The PDK used here is ASAP7 with modified .lib files: the timing, capacitance and power values were changed, while the .lef, .gds and wire RC files are unchanged. All results below are for the modified .lib, and differ from what the original PDK gives.

==> src/rtl/load_data_seq.sv <==
// Loads one byte of a fixed pattern into a 74HC595-style shift register per frame strobe:
// clear (MR), shift MSB-first (DS/SHCP), latch (STCP), then flag completion.
//
// state | meaning
// ------+--------------------------------------------------------------
// IDLE  | after reset; waiting for the first frame start
// CLEAR | MR low for one slot to clear the external shift register
// SHIFT | one slot per bit, bit 7..0; SHCP rises mid-slot
// LATCH | STCP high for the first half slot, low for the second
// DONE  | finish high; byte index already advanced; waiting for start
module load_data_seq #(
    parameter int          CLK_DIV = 10,
    parameter int          SEQ_LEN = 8,
    parameter logic [63:0] PATTERN = 64'h8040201008040201
) (
    input  logic master_clk,
    input  logic manual_reset,
    input  logic frame_clk,
    output logic DS,
    output logic SHCP,
    output logic STCP,
    output logic MR,
    output logic finish
);

    localparam int HALF  = CLK_DIV / 2;
    localparam int CNT_W = (CLK_DIV > 2) ? $clog2(CLK_DIV) : 1;
    localparam logic [CNT_W-1:0] CNT_LAST = CNT_W'(CLK_DIV - 1);
    localparam logic [CNT_W-1:0] CNT_HALF = CNT_W'(HALF);
    localparam logic [2:0]       IDX_LAST = 3'(SEQ_LEN - 1);

    typedef enum logic [2:0] {
        S_IDLE,
        S_CLEAR,
        S_SHIFT,
        S_LATCH,
        S_DONE
    } state_t;

    state_t           state_q, state_d;
    logic [CNT_W-1:0] cnt_q, cnt_d;
    logic [2:0]       bit_q, bit_d;
    logic [2:0]       idx_q, idx_d;
    logic [2:0]       frame_sync_q, frame_sync_d;
    logic             ds_q, ds_d;
    logic             shcp_q, shcp_d;
    logic             stcp_q, stcp_d;
    logic             mr_q, mr_d;
    logic             finish_q, finish_d;

    logic             start;
    logic             slot_end;
    logic [7:0]       cur_byte;

    // [0] metastability flop, [1] synchronized level, [2] previous level for edge detect
    always_comb begin
        frame_sync_d = {frame_sync_q[1:0], frame_clk};
    end

    assign start    = frame_sync_q[1] & ~frame_sync_q[2];
    assign slot_end = (cnt_q == CNT_LAST);

    always_comb begin
        state_d = state_q;
        bit_d   = bit_q;
        idx_d   = idx_q;
        cnt_d   = slot_end ? '0 : cnt_q + 1'b1;

        case (state_q)
            S_IDLE: begin
                cnt_d = '0;
                if (start) begin
                    state_d = S_CLEAR;
                end
            end
            S_CLEAR: begin
                if (slot_end) begin
                    state_d = S_SHIFT;
                    bit_d   = 3'd7;
                end
            end
            S_SHIFT: begin
                if (slot_end) begin
                    if (bit_q == 3'd0) begin
                        state_d = S_LATCH;
                    end else begin
                        bit_d = bit_q - 3'd1;
                    end
                end
            end
            S_LATCH: begin
                if (slot_end) begin
                    state_d = S_DONE;
                    idx_d   = (idx_q == IDX_LAST) ? 3'd0 : idx_q + 3'd1;
                end
            end
            S_DONE: begin
                cnt_d = '0;
                if (start) begin
                    state_d = S_CLEAR;
                end
            end
            default: begin
                state_d = S_IDLE;
                cnt_d   = '0;
            end
        endcase
    end

    // Outputs are decoded from the next-state values so that every pin is a flop
    // and changes in the same cycle as the state/counter it belongs to.
    always_comb begin
        cur_byte = 8'(PATTERN >> {idx_d, 3'b000});
        ds_d     = (state_d == S_SHIFT) & cur_byte[bit_d];
        shcp_d   = (state_d == S_SHIFT) && (cnt_d >= CNT_HALF);
        stcp_d   = (state_d == S_LATCH) && (cnt_d < CNT_HALF);
        mr_d     = (state_d != S_CLEAR);
        finish_d = (state_d == S_DONE);
    end

    // manual_reset is expected to be released synchronously to master_clk upstream.
    always_ff @(posedge master_clk or negedge manual_reset) begin
        if (!manual_reset) begin
            state_q      <= S_IDLE;
            cnt_q        <= '0;
            bit_q        <= 3'd7;
            idx_q        <= 3'd0;
            frame_sync_q <= 3'b000;
            ds_q         <= 1'b0;
            shcp_q       <= 1'b0;
            stcp_q       <= 1'b0;
            mr_q         <= 1'b1;
            finish_q     <= 1'b0;
        end else begin
            state_q      <= state_d;
            cnt_q        <= cnt_d;
            bit_q        <= bit_d;
            idx_q        <= idx_d;
            frame_sync_q <= frame_sync_d;
            ds_q         <= ds_d;
            shcp_q       <= shcp_d;
            stcp_q       <= stcp_d;
            mr_q         <= mr_d;
            finish_q     <= finish_d;
        end
    end

    assign DS     = ds_q;
    assign SHCP   = shcp_q;
    assign STCP   = stcp_q;
    assign MR     = mr_q;
    assign finish = finish_q;

endmodule

==> config.mk <==
export PLATFORM = asap7
export DESIGN_NAME = load_data_seq
export DESIGN_NICKNAME = d
export VERILOG_FILES = /design/src/rtl/load_data_seq.sv
export SDC_FILE = /design/constraint.sdc
export NUM_CORES = 1
export LEC_CHECK = 0
export ABC_AREA = 1
export BUFFER_PORTS_ARGS = -buffer_cell BUFx2_ASAP7_75t_R
export CORE_MARGIN = 2
export CORE_UTILIZATION = 30
export CORNER = WC
export CTS_BUF_LIST = BUFx16f_ASAP7_75t_R
export CTS_CLUSTER_SIZE = 25
export DETAILED_ROUTE_END_ITERATION = 10
export GPL_ROUTABILITY_DRIVEN = 0
export GPL_TIMING_DRIVEN = 0
export PLACE_DENSITY = 0.58
export SLEW_MARGIN = 5
export SYNTH_ARGS = -nofsm -noshare
export SYNTH_HDL_FRONTEND = slang
export SYNTH_SLANG_ARGS = --single-unit
export WC_NLDM_LIB_FILES = /design/modified/asap7sc7p5t_AO_RVT_SS_nldm_211120.lib /design/modified/asap7sc7p5t_INVBUF_RVT_SS_nldm_220122.lib /design/modified/asap7sc7p5t_OA_RVT_SS_nldm_211120.lib /design/modified/asap7sc7p5t_SIMPLE_RVT_SS_nldm_211120.lib /design/modified/asap7sc7p5t_SEQ_RVT_SS_nldm_220123.lib
==> constraint.sdc <==
# times in ps, capacitances in fF
create_clock -name master_clk -period 860 [get_ports master_clk]
set_clock_uncertainty 20 [all_clocks]
set_input_delay 258 -clock master_clk [delete_from_list [all_inputs] [get_ports master_clk]]
set_output_delay 258 -clock master_clk [all_outputs]
set_load 1 [all_outputs]
==> asap7_excerpts/config.mk <==
# Some lines of asap7/config.mk
# The design's config.mk overrides what is set with ?=.
export DONT_USE_CELLS          = *x1p*_ASAP7* *xp*_ASAP7*
export DONT_USE_CELLS          += SDF* ICG*
export MIN_ROUTING_LAYER       ?= M2
export MIN_CLK_ROUTING_LAYER   ?= M4
export MAX_ROUTING_LAYER       ?= M7
==> asap7_excerpts/tech.lef <==
# Some lines of asap7/lef/asap7_tech_1x_201209.lef
LAYER M1
  TYPE ROUTING ;
  DIRECTION VERTICAL ;
  PITCH 0.036 ;
  WIDTH 0.018 ;
END M1
LAYER M2
  TYPE ROUTING ;
  DIRECTION HORIZONTAL ;
  WIDTH 0.018 ;
  PITCH 0.045 0.036 ;
END M2
LAYER M3
  TYPE ROUTING ;
  DIRECTION VERTICAL ;
  PITCH 0.036 ;
  WIDTH 0.018 ;
END M3
LAYER M4
  TYPE ROUTING ;
  DIRECTION HORIZONTAL ;
  PITCH 0.048 ;
  WIDTH 0.024 ;
END M4
LAYER M5
  TYPE ROUTING ;
  DIRECTION VERTICAL ;
  PITCH 0.048 ;
  WIDTH 0.024 ;
END M5
LAYER M6
  TYPE ROUTING ;
  DIRECTION HORIZONTAL ;
  PITCH 0.064 ;
  WIDTH 0.032 ;
END M6
LAYER M7
  TYPE ROUTING ;
  DIRECTION VERTICAL ;
  PITCH 0.064 ;
  WIDTH 0.032 ;
  TYPE ROUTING ;
  DIRECTION VERTICAL ;
END M7
# Some lines of asap7/lef/asap7sc7p5t_28_R_1x_220121a.lef
SITE asap7sc7p5t
  CLASS CORE ;
  SIZE 0.054 BY 0.270 ;
END asap7sc7p5t
==> asap7_excerpts/setRC.tcl <==
# Some lines of asap7/setRC.tcl
# Resistance in kohm and capacitance in fF, per um of wire. Final timing uses extracted values instead.
set_layer_rc -layer M2 -resistance 4.62311E-02 -capacitance 1.84542E-01
set_layer_rc -layer M3 -resistance 3.63251E-02 -capacitance 1.53955E-01
set_layer_rc -layer M4 -resistance 2.03083E-02 -capacitance 1.89434E-01
set_layer_rc -layer M5 -resistance 1.93005E-02 -capacitance 1.71593E-01
set_layer_rc -layer M6 -resistance 1.18619E-02 -capacitance 1.76146E-01
set_layer_rc -layer M7 -resistance 1.25311E-02 -capacitance 1.47030E-01
set_wire_rc -signal -resistance 3.23151E-02 -capacitance 1.73323E-01
set_wire_rc -clock -resistance 5.13971E-02 -capacitance 1.44549E-01
==> asap7_excerpts/modified/cells.lib <==
/* modified .lib (not the original values) */
/* Excerpt of the modified library that the flow read. It holds, for a selection of cell families,
   the type with the most instances after synthesis (run 1). Some cells of the worst setup path
   after synthesis (run 1) are included. Delay tables are given for some arcs of that path, cut to
   the rows and columns near its slews and loads. The other tables are samples, cut to their first
   index points. All files have the units and conditions of the first. Other cells, attributes and
   tables are omitted. */
/* /design/modified/asap7sc7p5t_AO_RVT_SS_nldm_211120.lib (modified) */
library (asap7sc7p5t_AO_RVT_SS_nldm_211120) {
  delay_model : table_lookup;
  capacitive_load_unit (1,ff);
  leakage_power_unit : "1pW";
  time_unit : "1ps";
  voltage_unit : "1V";
  nom_voltage : 0.63;
  lu_table_template (delay_template_7x7_x1) {
    variable_1 : input_net_transition;
    variable_2 : total_output_net_capacitance;
  }
  cell (AOI211x1_ASAP7_75t_R) {
    area : 0.17496;
    leakage_power () {
      value : 648.415;
    }
    pin (Y) {
      direction : output;
      function : "(!A1 * !B * !C) + (!A2 * !B * !C)";
      max_capacitance : 46.08;
      timing () {
        related_pin : "A1";
        timing_sense : negative_unate;
        timing_type : combinational;
        cell_rise (delay_template_7x7_x1) {
          index_1 ("5, 10");
          index_2 ("0.72, 1.44, 2.88");
          values ( \
            "30.2456, 40.8058, 61.8375", \
            "32.3891, 42.9578, 64.0042" \
          );
        }
      }
    }
    pin (A1) {
      direction : input;
      capacitance : 0.669443;
    }
    pin (A2) {
      direction : input;
      capacitance : 0.741719;
    }
    pin (B) {
      direction : input;
      capacitance : 0.721702;
    }
    pin (C) {
      direction : input;
      capacitance : 0.79588;
    }
  }
}
/* /design/modified/asap7sc7p5t_INVBUF_RVT_SS_nldm_220122.lib (modified) */
library (asap7sc7p5t_INVBUF_RVT_SS_nldm_211120) {
  lu_table_template (delay_template_7x7_x1) {
    variable_1 : input_net_transition;
    variable_2 : total_output_net_capacitance;
  }
  power_lut_template (power_template_7x7_x1) {
    variable_1 : input_transition_time;
    variable_2 : total_output_net_capacitance;
  }
  cell (BUFx2_ASAP7_75t_R) {
    area : 0.0729;
    leakage_power () {
      value : 980.668;
    }
    pin (Y) {
      direction : output;
      function : "A";
      max_capacitance : 92.16;
    }
    pin (A) {
      direction : input;
      capacitance : 0.481175;
    }
  }
  cell (BUFx6f_ASAP7_75t_R) {
    area : 0.1458;
    pin (Y) {
      direction : output;
      function : "A";
      max_capacitance : 184.32;
      timing () {
        related_pin : "A";
        timing_sense : positive_unate;
        timing_type : combinational;
        cell_fall (delay_template_7x7_x1) {
          index_1 ("10, 20, 40");
          index_2 ("2.88, 5.76");
          values ( \
            "26.3381, 29.7888", \
            "29.9605, 33.4802", \
            "37.1164, 40.66" \
          );
        }
      }
    }
    pin (A) {
      direction : input;
      capacitance : 1.06328;
    }
  }
  cell (INVx1_ASAP7_75t_R) {
    area : 0.04374;
    leakage_power () {
      value : 516.225;
    }
    pin (Y) {
      direction : output;
      function : "!A";
      max_capacitance : 46.08;
      internal_power () {
        related_pin : "A";
        rise_power (power_template_7x7_x1) {
          index_1 ("5, 10, 20");
          index_2 ("0.72, 1.44, 2.88");
          values ( \
            "0.0968372, 0.0983321, 0.0993948", \
            "0.094069, 0.0961998, 0.0974525", \
            "0.0908971, 0.0923703, 0.0939401" \
          );
        }
      }
    }
    pin (A) {
      direction : input;
      capacitance : 0.648218;
    }
  }
  cell (INVx3_ASAP7_75t_R) {
    area : 0.0729;
    pin (Y) {
      direction : output;
      function : "!A";
      max_capacitance : 92.16;
      timing () {
        related_pin : "A";
        timing_sense : negative_unate;
        timing_type : combinational;
        cell_rise (delay_template_7x7_x1) {
          index_1 ("40, 80, 160, 320");
          index_2 ("1.44, 2.88");
          values ( \
            "23.0103, 30.387", \
            "30.0046, 40.2474", \
            "38.896, 53.118", \
            "50.3176, 69.24" \
          );
        }
      }
    }
    pin (A) {
      direction : input;
      capacitance : 1.83923;
    }
  }
}
/* /design/modified/asap7sc7p5t_OA_RVT_SS_nldm_211120.lib (modified) */
library (asap7sc7p5t_OA_RVT_SS_nldm_211120) {
  lu_table_template (delay_template_7x7_x1) {
    variable_1 : input_net_transition;
    variable_2 : total_output_net_capacitance;
  }
  cell (OA21x2_ASAP7_75t_R) {
    area : 0.10206;
    pin (Y) {
      direction : output;
      function : "(A1 * B) + (A2 * B)";
      max_capacitance : 92.16;
      timing () {
        related_pin : "A2";
        timing_sense : positive_unate;
        timing_type : combinational;
        cell_rise (delay_template_7x7_x1) {
          index_1 ("80, 160");
          index_2 ("1.44, 2.88");
          values ( \
            "66.1688, 73.7974", \
            "83.8881, 91.6265" \
          );
        }
      }
    }
    pin (A1) {
      direction : input;
      capacitance : 0.395014;
    }
    pin (A2) {
      direction : input;
      capacitance : 0.418051;
    }
    pin (B) {
      direction : input;
      capacitance : 0.409338;
    }
  }
  cell (OAI21x1_ASAP7_75t_R) {
    area : 0.11664;
    leakage_power () {
      value : 897.329;
    }
    pin (Y) {
      direction : output;
      function : "(!A1 * !A2) + (!B)";
      max_capacitance : 46.08;
    }
    pin (A1) {
      direction : input;
      capacitance : 0.791745;
    }
    pin (A2) {
      direction : input;
      capacitance : 0.673263;
    }
    pin (B) {
      direction : input;
      capacitance : 0.899021;
    }
  }
}
/* /design/modified/asap7sc7p5t_SIMPLE_RVT_SS_nldm_211120.lib (modified) */
library (asap7sc7p5t_SIMPLE_RVT_SS_nldm_211120) {
  lu_table_template (delay_template_7x7_x1) {
    variable_1 : input_net_transition;
    variable_2 : total_output_net_capacitance;
  }
  power_lut_template (power_template_7x7_x1) {
    variable_1 : input_transition_time;
    variable_2 : total_output_net_capacitance;
  }
  cell (AND3x1_ASAP7_75t_R) {
    area : 0.08748;
    leakage_power () {
      value : 708.666;
    }
    pin (Y) {
      direction : output;
      function : "(A * B * C)";
      max_capacitance : 46.08;
      timing () {
        related_pin : "A";
        timing_sense : positive_unate;
        timing_type : combinational;
        cell_rise (delay_template_7x7_x1) {
          index_1 ("5, 10, 20");
          index_2 ("0.72, 1.44");
          values ( \
            "33.9811, 40.1628", \
            "35.2638, 41.4091", \
            "38.204, 44.3673" \
          );
        }
      }
    }
    pin (A) {
      direction : input;
      capacitance : 0.515748;
    }
    pin (B) {
      direction : input;
      capacitance : 0.480465;
    }
    pin (C) {
      direction : input;
      capacitance : 0.479722;
    }
  }
  cell (NAND2x1_ASAP7_75t_R) {
    area : 0.08748;
    leakage_power () {
      value : 642.537;
    }
    pin (Y) {
      direction : output;
      function : "(!A) + (!B)";
      max_capacitance : 46.08;
      internal_power () {
        related_pin : "B";
        rise_power (power_template_7x7_x1) {
          index_1 ("5, 10");
          index_2 ("0.72, 1.44");
          values ( \
            "0.125416, 0.129338", \
            "0.120265, 0.125177" \
          );
        }
      }
    }
    pin (A) {
      direction : input;
      capacitance : 0.961895;
    }
    pin (B) {
      direction : input;
      capacitance : 0.961422;
    }
  }
  cell (NAND2x2_ASAP7_75t_R) {
    area : 0.1458;
    pin (Y) {
      direction : output;
      function : "(!A) + (!B)";
      max_capacitance : 92.16;
      timing () {
        related_pin : "B";
        timing_sense : negative_unate;
        timing_type : combinational;
        cell_fall (delay_template_7x7_x1) {
          index_1 ("20, 40, 80");
          index_2 ("1.44, 2.88");
          values ( \
            "13.0156, 16.4488", \
            "16.7239, 21.4899", \
            "21.4203, 28.01" \
          );
        }
      }
    }
    pin (A) {
      direction : input;
      capacitance : 1.86287;
    }
    pin (B) {
      direction : input;
      capacitance : 1.98739;
    }
  }
  cell (NOR2x2_ASAP7_75t_R) {
    area : 0.1458;
    leakage_power () {
      value : 1650.09;
    }
    pin (Y) {
      direction : output;
      function : "(!A * !B)";
      max_capacitance : 92.16;
      timing () {
        related_pin : "B";
        timing_sense : negative_unate;
        timing_type : combinational;
        cell_rise (delay_template_7x7_x1) {
          index_1 ("5, 10, 20");
          index_2 ("1.44, 2.88, 5.76");
          values ( \
            "14.3212, 19.8419, 30.6148", \
            "15.9774, 21.5584, 32.3942", \
            "19.3466, 24.9171, 35.7495" \
          );
        }
      }
    }
    pin (A) {
      direction : input;
      capacitance : 2.17216;
    }
    pin (B) {
      direction : input;
      capacitance : 2.31266;
    }
  }
  cell (OR3x1_ASAP7_75t_R) {
    area : 0.08748;
    leakage_power () {
      value : 504.731;
    }
    pin (Y) {
      direction : output;
      function : "(A) + (B) + (C)";
      max_capacitance : 46.08;
      timing () {
        related_pin : "A";
        timing_sense : positive_unate;
        timing_type : combinational;
        cell_rise (delay_template_7x7_x1) {
          index_1 ("5, 10, 20");
          index_2 ("0.72, 1.44");
          values ( \
            "20.9834, 26.2992", \
            "22.8856, 28.2276", \
            "26.6793, 31.9929" \
          );
        }
      }
    }
    pin (A) {
      direction : input;
      capacitance : 0.58213;
    }
    pin (B) {
      direction : input;
      capacitance : 0.541557;
    }
    pin (C) {
      direction : input;
      capacitance : 0.542109;
    }
  }
  cell (TIEHIx1_ASAP7_75t_R) {
    area : 0.04374;
    leakage_power () {
      value : 0.440123;
    }
    pin (H) {
      direction : output;
      function : "1";
    }
  }
  cell (XOR2x2_ASAP7_75t_R) {
    area : 0.16038;
    leakage_power () {
      value : 1744.51;
    }
    pin (Y) {
      direction : output;
      function : "(A * !B) + (!A * B)";
      max_capacitance : 92.16;
      timing () {
        related_pin : "A";
        timing_sense : positive_unate;
        timing_type : combinational;
        when : "!B";
        cell_rise (delay_template_7x7_x1) {
          index_1 ("5, 10, 20");
          index_2 ("1.44, 2.88, 5.76");
          values ( \
            "31.4247, 37.2331, 47.2408", \
            "32.8103, 38.6063, 48.607", \
            "35.1973, 40.9931, 50.9777" \
          );
        }
      }
    }
    pin (A) {
      direction : input;
      capacitance : 0.83031;
    }
    pin (B) {
      direction : input;
      capacitance : 0.883133;
    }
  }
}
/* /design/modified/asap7sc7p5t_SEQ_RVT_SS_nldm_220123.lib (modified) */
library (asap7sc7p5t_SEQ_RVT_SS_nldm_220123) {
  lu_table_template (delay_template_7x7) {
    variable_1 : input_net_transition;
    variable_2 : total_output_net_capacitance;
  }
  power_lut_template (passive_power_template_7x1) {
    variable_1 : input_transition_time;
  }
  cell (DFFASRHQNx1_ASAP7_75t_R) {
    area : 0.37908;
    leakage_power () {
      value : 2362.59;
    }
    pin (QN) {
      direction : output;
      function : "IQN";
      max_capacitance : 46.08;
      timing () {
        related_pin : "CLK";
        timing_sense : non_unate;
        timing_type : rising_edge;
        cell_fall (delay_template_7x7) {
          index_1 ("5, 10, 20");
          index_2 ("2.88, 5.76, 11.52");
          values ( \
            "161.036, 192.888, 243.521", \
            "163.912, 195.743, 246.431", \
            "169.621, 201.466, 252.123" \
          );
        }
      }
    }
    pin (CLK) {
      direction : input;
      capacitance : 0.451341;
      internal_power () {
        when : "(!D * !RESETN * !SETN * !QN)";
        rise_power (passive_power_template_7x1) {
          index_1 ("5, 10");
          values ( \
            "0.171937, 0.170664" \
          );
        }
      }
    }
    pin (D) {
      direction : input;
      capacitance : 0.548923;
    }
    pin (RESETN) {
      direction : input;
      capacitance : 0.732186;
    }
    pin (SETN) {
      direction : input;
      capacitance : 1.06747;
    }
    ff (IQN,IQNN) {
      clear : "!SETN";
      clocked_on : "CLK";
      next_state : "!D";
      preset : "!RESETN";
    }
  }
}
Results with the modified .lib:
## Word level (Yosys, flattened, before mapping)

Cells that the tools add are included.

- Flip-flop bits (word level): 21
- Input port bits: 3
- Logic and storage cells: 53

- Add/subtract/negate cells: 3
- Magnitude comparators: 3
- Equality and inequality tests: 10
- Shift operators: 1
- Muxes and demuxes: 17
- Bitwise operators: 3
- Reductions and logical operators: 6

Operator list:

| kind | number |
|---|---|
| $shr 64x6->8 const A | 1 |
| $mux 3 | 11 |
| $eq 3x2->1 const B | 4 |
| $pmux 3 s4 | 1 |
| $eq 3x3->1 const B | 3 |
| $mux 4 | 2 |
| $logic_not 3->1 | 2 |
| $pmux 3 s2 | 1 |
| $add 4x1->4 const B | 1 |
| $eq 4x4->1 const B | 1 |
| $ge 4x3->1 const B | 1 |
| $lt 3x4->1 const B | 1 |
| $lt 4x3->1 const B | 1 |
| $add 3x1->3 const B | 1 |
| $bmux 1 s3 | 1 |
| $eq 3x1->1 const B | 1 |
| $ne 3x1->1 const B | 1 |
| $reduce_or 3->1 | 1 |
| $sub 3x1->3 const B | 1 |
| $and 1x1->1 | 2 |
| $logic_and 1x1->1 | 2 |
| $reduce_or 2->1 | 1 |
| $mux 1 | 1 |
| $not 1->1 | 1 |

## Depth between registers and ports, before layout

Gate-level depths: netlist (run 1).

- Depth in word-level cells: 8
- Depth in mapped cells: 11
- Gate-level depth less buffers: 11

## Worst setup path after synthesis (run 1)

Ideal clock, no wire load.

- Path kind: register -> register
- Start point: register cnt_q[0]
- End point: register ds_q (netlist: DS)
- Library setup time: 54.0 ps
- Arrival time: 481.0 ps
- Data required time: 786.0 ps
- Path slack: 305.0 ps
- Stages on the path, launching flop included: 10
- Period minus slack after synthesis: 555.0 ps
- Cell sequence: DFFASRHQNx1 > INVx3 > NAND2x2 > NOR2x2 > OA21x2 > OAI21x1 > BUFx6f > NOR2x2 > NAND2x2 > NOR2x2

- Elaborated cells between the ends (all ways): 15
- Those cells by class: eq/ne (2); shift (1); mux (11); bitwise (1)

RTL lines:

| what | RTL line | RTL |
|---|---|---|
| from (decl) | 41 | `logic [CNT_W-1:0] cnt_q, cnt_d;` |
| from (signal assigned) | 136 | `cnt_q <= cnt_d;` |
| $eq 4x4->1 (*) | 61 | `assign slot_end = (cnt_q == CNT_LAST);` |
| $mux 3 (on tied branches) | 77, 83, 92 |  |
| $pmux 3 s4 (*) | 69 | `case (state_q)` |
| net state_d[0] | 40 | `state_t state_q, state_d;` |
| $eq 3x2->1 (*) | 114 | `ds_d = (state_d == S_SHIFT) & cur_byte[bit_d];` |
| $and 1x1->1 (*) | 114 |  |
| net ds_d | 45 | `logic ds_q, ds_d;` |
| to (signal assigned) | 140 | `ds_q <= ds_d;` |
| to (decl) | 45 |  |

The timed path passes the listed nets; every way through them passes the cells marked *. The select of a mux whose other input is x is not followed.

## Final worst setup path (run 1)

Ends and elaborated chain as after synthesis.

## Cells and area after synthesis (run 1), for the excerpt's cell types

Cells by type:

| library cell | number | total area (µm²) |
|---|---|---|
| INVx1 | 21 | 0.919 |
| DFFASRHQNx1 | 20 | 7.582 |
| NAND2x1 | 12 | 1.050 |
| NAND2x2 | 9 | 1.312 |
| AND3x1 | 9 | 0.787 |
| OAI21x1 | 7 | 0.816 |
| XOR2x2 | 3 | 0.481 |
| NOR2x2 | 3 | 0.437 |
| OR3x1 | 3 | 0.262 |
| BUFx2 | 3 | 0.219 |
| BUFx6f | 2 | 0.292 |
| OA21x2 | 2 | 0.204 |
| INVx3 | 2 | 0.146 |
| AOI211x1 | 1 | 0.175 |
| TIEHIx1 | 1 | 0.044 |
| other types (12) | 21 | 2.668 |
| all cells | 119 | 17.394 |

## Worst setup path after synthesis (run 1), arc by arc

Ideal clock, no wire load.

- Path kind: register -> register
- Clock arrival at the launching flip-flop: 0.0 ps

Arcs:

| library cell | timing arc | transitions | slew at the input (ps) | output load (fF) | arc delay (ps) | output arrival (ps) |
|---|---|---|---|---|---|---|
| DFFASRHQNx1 | CLK -> QN | rise -> fall | 0.0 | 4.50 | 176.1 | 176.1 |
| INVx3 | A -> Y | fall -> rise | 116.7 | 1.99 | 38.7 | 214.8 |
| NAND2x2 | B -> Y | rise -> fall | 50.1 | 2.82 | 22.9 | 237.7 |
| NOR2x2 | A -> Y | fall -> rise | 31.5 | 10.66 | 59.0 | 296.7 |
| OA21x2 | A2 -> Y | rise -> rise | 97.3 | 0.90 | 67.1 | 363.8 |
| OAI21x1 | B -> Y | rise -> fall | 24.0 | 1.06 | 24.8 | 388.7 |
| BUFx6f | A -> Y | fall -> fall | 31.9 | 5.05 | 36.9 | 425.5 |
| NOR2x2 | B -> Y | fall -> rise | 16.9 | 1.99 | 20.4 | 446.0 |
| NAND2x2 | B -> Y | rise -> fall | 32.8 | 2.17 | 17.6 | 463.5 |
| NOR2x2 | A -> Y | fall -> rise | 19.2 | 0.55 | 17.5 | 481.0 |

- Arrival time: 481.0 ps
- Data required time: 786.0 ps
- Path slack: 305.0 ps

Results with the modified .lib:
==> impl_metrics.env, run 1 <==
export IMPL_synth_warnings=1
export IMPL_setup_worst_path_start_class="register"
export IMPL_post_synth_top_count_cell="INVx1"
export IMPL_worst_setup_hold_path_clk_slew_ps=16
export IMPL_insertion_delay_ps=52
export IMPL_cts_hold_buffers=0
export IMPL_grt_setup_unrepaired="false"
export IMPL_multi_input_comb_area_um2=7.87
export IMPL_grt_pass1_wl_um=432
export IMPL_routed_wire_length_per_instance_um=1.19
export IMPL_number_of_global_route_vias_before_repair=959
export IMPL_initial_core_util=0.316
export IMPL_rrSetupSlack_ps=277
export IMPL_htree_num_levels=1
export IMPL_clock_fmax_mhz=1710
export IMPL_num_rows=27
export IMPL_detail_route_wirelength_um=242
export IMPL_grt_max_degree=21
export IMPL_synth_cell_types=27
export IMPL_min_from="frame_sync_q[0]"
export IMPL_hold_path_cell_cnt=1
export IMPL_leakage_nw=111
export IMPL_setup_viol=0
export IMPL_yosys_top_cells_area="DFFASRHQNx1, NAND2x2, NAND2x1, NAND3x1, INVx1"
export IMPL_peakVddDrop_uv=1070
export IMPL_postRouteAntennaNets=0
export IMPL_global_route_usage_total=0.0244
export IMPL_timing_max_slew_rel_slack=0.528
export IMPL_synth_yosys_seq_area_share=0.436
export IMPL_totalNegativeSetupSlack_ps=0
export IMPL_gr_usage_m4=0.00528
export IMPL_io_buffer_count=7
export IMPL_cts_num_sinks=20
export IMPL_m2_usage=0.0529
export IMPL_hold_viol=0
export IMPL_die_height_um=11.6
export IMPL_firstDrtPassIters=2
export IMPL_min_period_over_period=0.678
export IMPL_placement_cell_area_um2=20.3
export IMPL_type_of_the_worst_min_delay_path="register to register"
export IMPL_design_core_area_um2=55.1
export IMPL_min_period_ps=583
export IMPL_drt_iter0_drc=48
export IMPL_critical_path_class="register to register"
export IMPL_drive_gt1_frac=0.309
export IMPL_ff2ff_path_depth=9
export IMPL_antenna_cells_inserted=0
export IMPL_gr_max_usage_layer="M2"
export IMPL_area_growth_pct=22.7
export IMPL_cts_root_buffer="BUFx16f"
export IMPL_cts_buffer_depth=2
export IMPL_crit_path_required_time_ps=844
export IMPL_outcome="complete, no violations"
export IMPL_postSynth_topFlopCell="DFFASRHQNx1"
export IMPL_vias_per_cell=4.77
export IMPL_synth_top_cell_area_share=0.436
export IMPL_slew_of_the_pin_with_the_lowest_slew_margin_ps=151
export IMPL_syn_cell_area_um2=17.4
export IMPL_chipWidth_um=11.6
export IMPL_end_kind="register"
export IMPL_cts_made_buffers=3
export IMPL_crit_path_max_fanout=10
export IMPL_fillers=275
export IMPL_synthDominantAreaCellType="DFFASRHQNx1"
export IMPL_ys_top_cells_by_count="INVx1, DFFASRHQNx1, NAND2x1"
export IMPL_final_nets=153
export IMPL_critPathLaunch="cnt_q[0]"
export IMPL_drcViolationCount=0
export IMPL_tritoncts="built"
export IMPL_cp_arrival_ps=568
export IMPL_globalRouteOverflowTotal=0
export IMPL_dpl_hpwl_um=193
export IMPL_num_vias=968
export IMPL_syn_inst=119
export IMPL_grtUsagem3=0.0473
export IMPL_seqCellArea_um2=7.58
export IMPL_drv_slew=0
export IMPL_min_delay_worst_endpoint="frame_sync_q[1]"
export IMPL_crit_reg2reg_launch="cnt_q[0]"
export IMPL_worst_r2r_endpoint="DS"
export IMPL_power_density_cell_area_mw_per_mm2=5220
export IMPL_post_cts_resized_instances=0
export IMPL_post_synthesis_register_bit_count=20
export IMPL_postCtsSetupBuffers=0
export IMPL_max_cap_violations=0
export IMPL_io_pin_count=8
export IMPL_postSynth_asyncResetShare=1.00
export IMPL_avgSynthCellArea_um2=0.146
export IMPL_fin_util=0.387
export IMPL_design_area_um2=21.3
export IMPL_die_area_um2=135
-- per-layer routing --
metal / part of all wire / routed length (um)
M7: 0 / 0
M6: 0 / 0
M5: 0.041 / 10
M4: 0.037 / 9
M3: 0.50 / 122
M2: 0.41 / 100
-- worst max-delay path, cell delays in order, from the launching register on --
cell,delay [ps]
DFFASRHQNx1,190
INVx3,41
NAND2x2,24
NOR2x2,64
OA21x2,72
OAI21x1,26
BUFx6f,37
NOR2x2,22
NAND2x2,18
NOR2x2,18
-- cells by family (layout without fill, tap and decap cells) --
logic type	after synthesis	count (layout)	synth area share
other	1	20	0.00251
buffers and inverters	32	43	0.109
AOI/OAI and AO/OA	11	11	0.0738
xor gates and xnor gates	5	5	0.0478
DFF	20	20	0.436
and+or+nand+nor	50	50	0.331
-- flip-flops by register name, indices dropped and copies added, names as in the netlist --
signal / count
cnt_q: 4
bit_q: 3
frame_sync_q: 3
idx_q: 3
state_q: 3
DS: 1
MR: 1
SHCP: 1
STCP: 1
-- per-stage QoR --
stage	setup WS (ps)	hold slack [ps]	cells	total power [mW]
finish	277	93.4	203	0.111
global route	253	101	203	0.117
CTS	276	94.5	203	0.112
detailed placement	278	93.9	199	0.0814
global placement	280	92.6	199	0.0810
floorplan	305	90.6	138	0.0754
-- power breakdown --
part           internal [mW]  leakage (nW)  switching, mW
Clock                 0.0217          11.8        0.00856
Combinational         0.0234          72.9         0.0288
Sequential            0.0224          26.0        0.00660
-- cell usage in the layout, fill, tap and decap left out, drive strengths merged --
cell | netlist | layout
AND2 | 4 | 4
AND3 | 10 | 10
AND4 | 1 | 1
AO21 | 1 | 1
AOI211 | 1 | 1
BUF | 5 | 15
DFFASRHQN | 20 | 20
INV | 27 | 28
NAND2 | 21 | 21
NAND3 | 7 | 7
NOR2 | 4 | 4
OA21 | 2 | 2
OAI21 | 7 | 7
OR3 | 3 | 3
TIEHI | 1 | 20
XNOR2 | 1 | 1
XOR2 | 4 | 4
-- worst max path at each step --
stage | end | slack, ps
after global routing | DS | 253
after CTS | DS | 276
after global placement | DS | 280
after detailed placement | DS | 278
after floorplan | DS | 305
final | DS | 277
-- cell type report --
| cell class | count | area share |
|---|---|---|
| inverters | 27 | 0.0649 |
| repair buffers | 7 | 0.0239 |
| multi-input cells | 66 | 0.369 |
| tie cells | 20 | 0.0410 |
| plain buffers | 5 | 0.0239 |
| clock buffers | 3 | 0.0451 |
| well taps | 54 | 0.0738 |
| flip-flops and latches | 20 | 0.355 |
| clock inverters | 1 | 0.00342 |
(Power assumes the default switching activity.)
==> run 2, diff against run 1 <==
clock period = 580 ps   (was 860 ps; I/O delays follow)
Results with the modified .lib:
==> impl_metrics.env, run 2 (synthesized netlist as in run 1, its figures left out) <==
export IMPL_worst_setup_hold_path_clk_slew_ps=16
export IMPL_crit_reg2reg_launch="cnt_q[0]"
export IMPL_wirelength_m2_um=101
export IMPL_detail_route_wirelength_um=243
export IMPL_slew_of_the_pin_with_the_lowest_slew_margin_ps=153
export IMPL_ff2ff_path_depth=9
export IMPL_antenna_cells_inserted=0
export IMPL_cts_root_buffer="BUFx16f"
export IMPL_layout_cells_most_common="INVx1"
export IMPL_seqCellArea_um2=7.58
export IMPL_postRouteAntennaNets=0
export IMPL_cts_hold_buffers=0
export IMPL_cp_arrival_ps=537
export IMPL_hold_viol=0
export IMPL_wl_m4_um=9
export IMPL_die_height_um=11.6
export IMPL_vias_per_cell=4.79
export IMPL_num_rows=27
export IMPL_hold_path_cell_cnt=1
export IMPL_initial_core_util=0.316
export IMPL_fillers=274
export IMPL_pre_cts_ws_ps=-1.58
export IMPL_finalPower_mw=0.167
export IMPL_cts_made_buffers=3
export IMPL_die_area_um2=135
export IMPL_cts_buffer_depth=2
export IMPL_htree_num_levels=1
export IMPL_drive_gt1_frac=0.313
export IMPL_grt_max_degree=21
export IMPL_postCtsSetupBuffers=1
export IMPL_globalRouteOverflowTotal=0
export IMPL_drcViolationCount=0
export IMPL_top_layer="M5"
export IMPL_num_vias=977
export IMPL_min_period_over_period=0.952
export IMPL_end_kind="register"
export IMPL_layout_common_cells="INVx1, DFFASRHQNx1, TIEHIx1"
export IMPL_cts_num_sinks=20
export IMPL_peakVddDrop_uv=1590
export IMPL_io_pin_count=8
export IMPL_type_of_the_worst_min_delay_path="input pin to register"
export IMPL_power_density_cell_area_mw_per_mm2=7780
export IMPL_clock_fmax_mhz=1810
export IMPL_multi_input_comb_area_um2=7.87
export IMPL_rrSetupSlack_ps=28
export IMPL_grt_pass1_wl_um=433
export IMPL_crit_path_required_time_ps=564
export IMPL_route_m3_wl_um=121
export IMPL_setup_worst_path_start_class="register"
export IMPL_chipWidth_um=11.6
export IMPL_post_cts_resized_instances=0
export IMPL_final_nets=154
export IMPL_largest_register_ff_count=4
export IMPL_largest_register="cnt_q"
export IMPL_crit_path_max_fanout=10
export IMPL_grt_setup_unrepaired="false"
export IMPL_min_from="frame_clk"
export IMPL_min_period_ps=552
export IMPL_area_growth_pct=23.2
export IMPL_max_cap_violations=0
export IMPL_firstDrtPassIters=3
export IMPL_tritoncts="built"
export IMPL_setup_viol=0
export IMPL_global_route_usage_total=0.0244
export IMPL_min_delay_worst_endpoint="frame_sync_q[0]"
export IMPL_critPathLaunch="cnt_q[0]"
export IMPL_finalWorstSetupSlack_ps=27.7
export IMPL_insertion_delay_ps=53
export IMPL_drv_slew=0
export IMPL_number_of_global_route_vias_before_repair=966
export IMPL_routed_wire_length_per_instance_um=1.19
export IMPL_worst_r2r_endpoint="DS"
export IMPL_critical_path_class="register to register"
export IMPL_timing_max_slew_rel_slack=0.522
export IMPL_drt_iter0_drc=31
export IMPL_io_buffer_count=7
export IMPL_dpl_hpwl_um=193
export IMPL_outcome="complete, no violations"
export IMPL_leakage_nw=111
export IMPL_design_core_area_um2=55.1
==> run 2: changes by cell type in the layout (fill, tap and decap cells not counted) <==
cell and change:
BUFx3 +1
==> run 2: area by class of cell <==
type                            count  share of cell area
Buffer                              5              0.0238
Clock buffer                        3              0.0449
Clock inverter                      1             0.00340
Inverter                           27              0.0646
Multi-Input combinational cell     66               0.367
Sequential cell                    20               0.354
Tap cell                           54              0.0735
Tie cell                           20              0.0408
Timing Repair Buffer                8              0.0279
==> run 2: worst max-delay path by stage <==
stage | to | depth (start not counted)
after floorplan | DS | 9
after global placement | DS | 9
after detailed placement | DS | 9
after CTS | DS | 7
after global routing | DS | 10
final | DS | 9
==> run 2: through the flow <==
stage | setup TNS (ps) | util | area, um2 | hold WS [ps] | cells
finish | 0 | 0.389 | 21.4 | 93.3 | 204
detailed placement | -1.58 | 0.369 | 20.3 | 93.9 | 199
floorplan | 0 | - | 18.2 | 87.6 | 138
global route | 0 | 0.389 | 21.4 | 91.4 | 204
global placement | 0 | 0.369 | 20.3 | 92.6 | 199
CTS | 0 | 0.389 | 21.4 | 91.9 | 204
==> run 2: routing by layer <==
layer / vias up / track usage
M5: 0 / 0.0133
M3: 16 / 0.0476
M4: 9 / 0.00528
M2: 556 / 0.0529
M7: - / 0
M6: 0 / 0
M1: 396 / -
==> run 2: worst max-delay path, cell delays in order, from the launching register on <==
cell,delay [ps]
DFFASRHQNx1,163
INVx3,36
NAND2x2,23
NOR2x2,64
OA21x2,72
OAI21x1,26
BUFx6f,38
NOR2x2,22
NAND2x2,18
NOR2x2,18
==> run 2: report_power, final <==
part           total [mW]  internal (mW)  switching [mW]
Combinational      0.0796         0.0356          0.0440
Sequential         0.0423         0.0333         0.00898
Clock              0.0448         0.0322          0.0126
